File: src/rtl/window_wta.sv
// Winner-take-all disparity selection: pipelined minimum search over D cost lanes,
// with a per-line column counter that flags pixels whose search range is truncated.
module window_wta #(
  parameter  int WC    = 7,
  parameter  int WH    = 13,
  parameter  int M     = 650,
  parameter  int D     = 64,
  localparam int NOBIT = $clog2((WC**2/2)*(WH**2)),
  localparam int DBIT  = (D > 2) ? $clog2(D) : 1
) (
  input  logic                 i_clk,
  input  logic                 i_rst,
  input  logic [D*NOBIT-1:0]   i_cost,
  input  logic                 i_dval,
  output logic [DBIT-1:0]      o_disp,
  output logic [NOBIT-1:0]     o_cost,
  output logic                 o_border,
  output logic                 o_dval
);

  localparam int L  = $clog2(D) + 1;
  localparam int S  = L - 1;
  localparam int P  = 1 << S;
  localparam int CW = (M > 1) ? $clog2(M) : 1;

  // Heap-ordered tree: node k has children 2k and 2k+1; leaves P..2P-1 are the
  // unregistered input lanes, internal nodes 1..P-1 are registers.
  logic [NOBIT-1:0] t_cost   [1:2*P-1];
  logic [DBIT-1:0]  t_idx    [1:2*P-1];
  logic [NOBIT-1:0] n_cost_q [1:P-1];
  logic [DBIT-1:0]  n_idx_q  [1:P-1];

  logic [S-1:0]     v_q;
  logic [S-1:0]     b_q;
  logic [CW-1:0]    col_q;
  logic [CW-1:0]    col_d;
  logic             border_d;

  always_comb begin
    for (int unsigned k = 1; k < P; k++) begin
      t_cost[k] = n_cost_q[k];
      t_idx[k]  = n_idx_q[k];
    end
    for (int unsigned k = 0; k < P; k++) begin
      if (k < D) t_cost[P+k] = i_cost[k*NOBIT +: NOBIT];
      else       t_cost[P+k] = '1;
      t_idx[P+k] = DBIT'(k);
    end
  end

  // The left child always holds the lower indices, so taking the right child
  // only on a strict win resolves every tie to the lowest disparity.
  always_ff @(posedge i_clk) begin
    for (int unsigned k = 1; k < P; k++) begin
      if (t_cost[2*k+1] < t_cost[2*k]) begin
        n_cost_q[k] <= t_cost[2*k+1];
        n_idx_q[k]  <= t_idx[2*k+1];
      end else begin
        n_cost_q[k] <= t_cost[2*k];
        n_idx_q[k]  <= t_idx[2*k];
      end
    end
  end

  always_comb begin
    col_d = col_q;
    if (i_dval) col_d = (col_q == CW'(M - 1)) ? '0 : col_q + 1'b1;
    border_d = (32'(col_q) < 32'(D - 1));
  end

  always_ff @(posedge i_clk) begin
    if (i_rst) begin
      col_q    <= '0;
      v_q      <= '0;
      b_q      <= '0;
      o_dval   <= 1'b0;
      o_disp   <= '0;
      o_cost   <= '0;
      o_border <= 1'b0;
    end else begin
      col_q  <= col_d;
      v_q[0] <= i_dval;
      b_q[0] <= border_d;
      for (int unsigned s = 1; s < S; s++) begin
        v_q[s] <= v_q[s-1];
        b_q[s] <= b_q[s-1];
      end
      o_dval   <= v_q[S-1];
      o_border <= b_q[S-1];
      o_disp   <= t_idx[1];
      o_cost   <= t_cost[1];
    end
  end

endmodule
File: config.mk
export PLATFORM = asap7
export DESIGN_NAME = window_wta
export DESIGN_NICKNAME = d
export VERILOG_FILES = /design/src/rtl/window_wta.sv
export SDC_FILE = /design/constraint.sdc
export NUM_CORES = 2
export LEC_CHECK = 0
export BUFFER_PORTS_ARGS = -buffer_cell BUFx2_ASAP7_75t_R
export CORE_ASPECT_RATIO = 1.2
export CORE_MARGIN = 0.75
export CORE_UTILIZATION = 53
export CORNER = BC
export DETAILED_ROUTE_END_ITERATION = 12
export GPL_TIMING_DRIVEN = 1
export PLACE_DENSITY = 0.85
export SETUP_SLACK_MARGIN = 40.0
export SLEW_MARGIN = 0
export SYNTH_ARGS = -nofsm -noshare
export SYNTH_HDL_FRONTEND = slang
export SYNTH_SLANG_ARGS = --single-unit
export TNS_END_PERCENT = 30
File: constraint.sdc
# times in ps, capacitances in fF
create_clock -name i_clk -period 200 [get_ports i_clk]
set_input_delay 10 -clock i_clk [delete_from_list [all_inputs] [get_ports i_clk]]
set_output_delay 10 -clock i_clk [all_outputs]
set_load 5 [all_outputs]
# Word-level counts from Yosys, hierarchy flattened
# Memory sizes are Yosys's and may differ from the RTL's. A register that Yosys moved wholly into a read port is not among the register bits.
# Index checks and enable logic that the tools add are counted.
[word_totals]
register_bits = 24
latch_bits = 0
ramBits = 1134
rom_bits = 0
input_bits = 771
output_inout_bits = 20
elab_cells = 515
mem_count = 2
[memory_table]
columns = ["memory", "words", "word_bits", "read_ports", "rd_ports_with_merged_regs", "wr", "line_no", "source"]
rows = [
  ["n_cost_q", 63, 12, 63, 1, 63, "30", "logic [NOBIT-1:0] n_cost_q [1:P-1];"],
  ["n_idx_q", 63, 6, 63, 1, 63, "31", "logic [DBIT-1:0] n_idx_q [1:P-1];"],
]
[classes]
n_addsub = 1
multipliers = 0
div_mod_pow = 0
n_lt_le_gt_ge = 64
eq_ne = 1
shifts = 0
n_mux = 316
n_bitwise = 126
reduce_logical = 0
[op_table]
columns = ["operator", "n"]
rows = [
  ["$lt A12 B12 Y1", 63],
  ["$mux W12", 63],
  ["$mux W6", 63],
  ["$mux W1", 189],
  ["$or A1 B1 Y1", 126],
  ["$add A10 B1 Y10 const B", 1],
  ["$eq A10 B10 Y1 const B", 1],
  ["$lt A10 B6 Y1 const B", 1],
  ["$mux W10", 1],
]

# Logic depth before layout (Yosys ltp)
# An unclocked memory read counts as a cell.
[depth]
ltp_word = 5
ltp_mapped = 8
mapped_depth_nobuf = 6

# Least setup slack after synthesis
# OpenSTA, ideal clock, no wires.
[synth_timing]
path_type = "register to register"
start = "mem n_cost_q[30][11] in the netlist's numbering"
end = "mem n_idx_q[15][0] in the netlist's numbering"
setup_ps = 14.3
arrival_time_ps = 215.4
t_required_ps = 185.7
slack_ps = -29.7
stages_incl_launch_ff = 9
n_path_buf = 2
period_less_slack_ps = 229.7
path_cell_list = "DFFHQNx1 > XNOR2x1 > OA211x2 > OA211x2 > OA211x2 > OR3x1 > BUFx6f > BUFx12f > AOI22x1"
[synth_lines]
columns = ["element", "line_no"]
rows = [
  ["from (decl)", "30"],
  ["to (decl)", "31"],
]

==> results.md <==
- Status: finished, violations left
- Violated checks: hold timing, setup timing
- Leak: 670 nW
- Share of cells above drive strength 1: 65.8%
- Fin area: 0.00111 mm²
- Root buf cell: BUFx8
- Fillers: 3,662
- FMAX: 4180 MHz
- Top Usage Layer GRT: M3
- DRC viols: 0
- Clock slew at reported path FFs: 23 ps
- Slew Limit Fails: 0
- Synth warn: 1
- GRT Overall Usage: 16.7%
- Routed WL: 32,500 µm
- Initial Util: 53.5%
- Clock buffer count from CTS: 45
- Unique masters post-synth: 41
- Critical path startpoint category: flip-flop
- Die ar.: 0.00150 mm²
- Pwr Density: 30,400 mW/mm²
- CP arrival: 306 ps
- Final Wtd Congestion: 0.618
- Most used cell, CP: OA211x2
- Clock Sinks: 918
- GR Overflow Total: 0
- Final worst path period share: 120%
- Sequential share of the synthesized area: 36.4%
- Worst Slack Setup Final: -39.5 ps
- H-tree depth: 2
- Footprint of the multi-input gates: 408 µm²
- Skew-Pair Late Insertion Delay: 85 ps
- Final-report hold violation count: 17
- Area grow syn2layout: 51.1%
- Final setup fails: 401
- PortBufs: 790
- M4 routed WL: 4200 µm
- Net Count, Synth: 6,230
- Vias: 84,153
- DRT M2 WL: 7770 µm
- Max stage delay on crit path: 46 ps
- ANT cells: 0
- Leading post-synthesis cells by cell area: DFFHQNx1, XNOR2x2, OA21x2, INVx1, OA211x2
- DP HPWL: 13,400 µm
- Top cell type by total area after synthesis: DFFHQNx1
- Die width: 35.5 µm
- Worst-path fanout max: 9
- Maximum vdd drop: 0.0158 V
- Num ports: 791
- Register area: 268 µm²
- DR pass1 iterations: 5
- Worst path bufs/invs: 1
- Vias in the first global route: 63,490
- CTS tree: done
- Tightest Pin Transition: 75.0 ps
- Global routing M2 resource utilization: 31.4%
- Mapped Area: 735 µm²
- Nets@finish: 10,746
- Clk buf depth: 3
- M4 GRT Util: 3.94%
- Mean post-synth cell area: 0.135 µm²
- Die height: 42.3 µm
- GR Util M3: 39.0%
- Area share of the largest cell type after synthesis: 36.4%
- Max_cap viols: 0
- Placed cell area: 852 µm²
- Hold_ws: -9.71 ps
- Final Critical Period: 240 ps
- Type of destination of the critical path: flip-flop
- CP Cell Sequence: XNOR2x1 -> OA211x2 -> OA211x2 -> OA211x2 -> OR3x1 -> BUFx6f -> AOI22x1
- FFs w/ async S/R, synth: 0%
- Initial DRC Count: 1,987
- Row count: 150
- Largest net degree at the start of global routing: 30
- Hold Path Class: in2reg
- Crit-path leading delay family: compound AO/OA/AOI/OAI gates
- Post-Synthesis Cells: 5,459
- Via-per-instance ratio: 8.10
- Clock Skews: 11.8 ps
- CP required: 267 ps
- First-pass GRT wire length: 32,800 µm
- Relative slew slack: 76.6%
- Synth Flop Type: DFFHQNx1
- Register bit count reported by yosys: 918
- Core area: 0.00138 mm²
- RSZ-0062 raised after global routing: yes
- Avg WL per Cell: 3.13 µm
- Slowest cell on the critical path: DFFHQNx1
- Worst Setup Path Type: reg2reg
- WL M3: 16,400 µm
- ANT nets after route: 0
-- layout by cell type, fill, tap and decap left out, drive strengths merged, types with 9 or more instances in the layout --
cell type and count:
BUF 4750, INV 988, DFFHQN 918, OA21 434, AND2 359, OA211 353, AO22 351, XNOR2 343
AO21 317, AOI21 286, AOI22 184, NOR2 108, AO211 84, OR3 80, AO31 77, MAJ 73
AND3 67, OAI22 40, NAND2 39, AO221 31, OAI21 28, AOI221 23, AND4 20, OA22 16
OR2 15, AO32 9
-- path summary, 6_finish.rpt --
kind | depth (start not counted) | slack [ps] | start | endpoint
setup / recovery | 7 | -40 | n_cost_q[35][11]$_DFF_P_ | n_cost_q[17][5]$_DFF_P_
hold / removal | 6 | -10 | i_cost[322] | n_cost_q[45][10]$_DFF_P_
setup reg to reg | 7 | -40 | n_cost_q[35][11]$_DFF_P_ | n_cost_q[17][5]$_DFF_P_
hold reg to reg | 1 | 25 | n_cost_q[1][5]$_DFF_P_ | o_cost[5]$_SDFF_PP0_
-- per-stage QoR --
| step | setup TNS (ps) | setup WS [ps] | instances | total power, W | utilization (%) |
|---|---|---|---|---|---|
| final | -5700 | -39.5 | 10388 | 0.0337 | 80.8 |
| after floorplan | -5056 | -28.9 | 5459 | 0.0221 | - |
| after global placement | -2608 | -13.5 | 7088 | 0.0252 | 61.9 |
| after CTS | -2424 | -18.0 | 8637 | 0.0316 | 71.4 |
| after detailed placement | -3583 | -14.4 | 7088 | 0.0254 | 61.9 |
| after global routing | -6565 | -42.0 | 10388 | 0.0343 | 80.8 |
-- sequential cells by signal, summed over array words and instances (netlist names) --
name / flops
col_q: 10
o_cost: 12
n_idx_q: 120
o_disp: 6
o_border: 1
b_q: 6
v_q: 6
n_cost_q: 756
o_dval: 1
-- timing repair --
| item | in CTS | in global routing |
|---|---|---|
| hold endpoints to repair | 458 | 384 |
| endpoints found under the setup margin | 453 | 455 |
| pin swaps | 159 | 142 |
| setup buffers | 12 | 14 |
| resized for setup | 62 | 19 |
| hold buffers | 1441 | 1733 |
| cloned | 12 | 4 |
-- layout make-up --
class	instances	area share, %
clock buffer	65	1.74
clock inverter	19	0.278
inverter	974	3.85
multi-input combinational	3351	36.7
sequential	918	24.1
tap	376	0.987
timing repair buffer	4685	32.3
-- worst reg2reg max path, delay by kind of cell, from the launching register on --
kind | cells | stage delay (ps)
compound gates | 4 | 109
xor+xnor | 1 | 21
buf+inv | 1 | 20
flops | 1 | 46
simple gates | 1 | 26
-- cell usage after synthesis (15+ instances only) --
| master | n |
|---|---|
| AND2x2 | 358 |
| AND3x1 | 67 |
| AND4x1 | 20 |
| AO211x2 | 84 |
| AO21x1 | 317 |
| AO221x1 | 31 |
| AO22x1 | 288 |
| AO22x2 | 63 |
| AO31x2 | 77 |
| AOI21x1 | 286 |
| AOI221x1 | 23 |
| AOI22x1 | 184 |
| BUFx2 | 164 |
| BUFx3 | 38 |
| DFFHQNx1 | 918 |
| INVx1 | 972 |
| MAJx2 | 73 |
| NAND2x1 | 39 |
| NOR2x1 | 108 |
| OA211x2 | 353 |
| OA21x2 | 433 |
| OA22x2 | 16 |
| OAI21x1 | 28 |
| OAI22x1 | 40 |
| OR2x2 | 15 |
| OR3x1 | 80 |
| XNOR2x1 | 31 |
| XNOR2x2 | 312 |
-- where the power goes --
part / switching [W] / internal (W) / leakage (nW)
Sequential: 0.00159 / 0.0101 / 139
Combinational: 0.00752 / 0.00904 / 510
Clock: 0.00265 / 0.00285 / 21.1
-- per-layer routing --
metal / vias up / part of all wire, %
M1: 27959 / -
M6: 116 / 0.19
M7: - / 1.0
M3: 10847 / 50
M5: 138 / 11
M4: 3260 / 13
M2: 41833 / 24
-- kinds of logic after synthesis --
logic type	after synthesis	share of synthesized area, %
and+or+nand+nor	694	8.33
DFF	918	36.4
AOI/OAI and AO/OA	2237	38.1
xor gates and xnor gates	346	7.61
buffers and inverters	1191	8.23
adders and majority gates	73	1.30
Power figures use the tool's default switching activity.
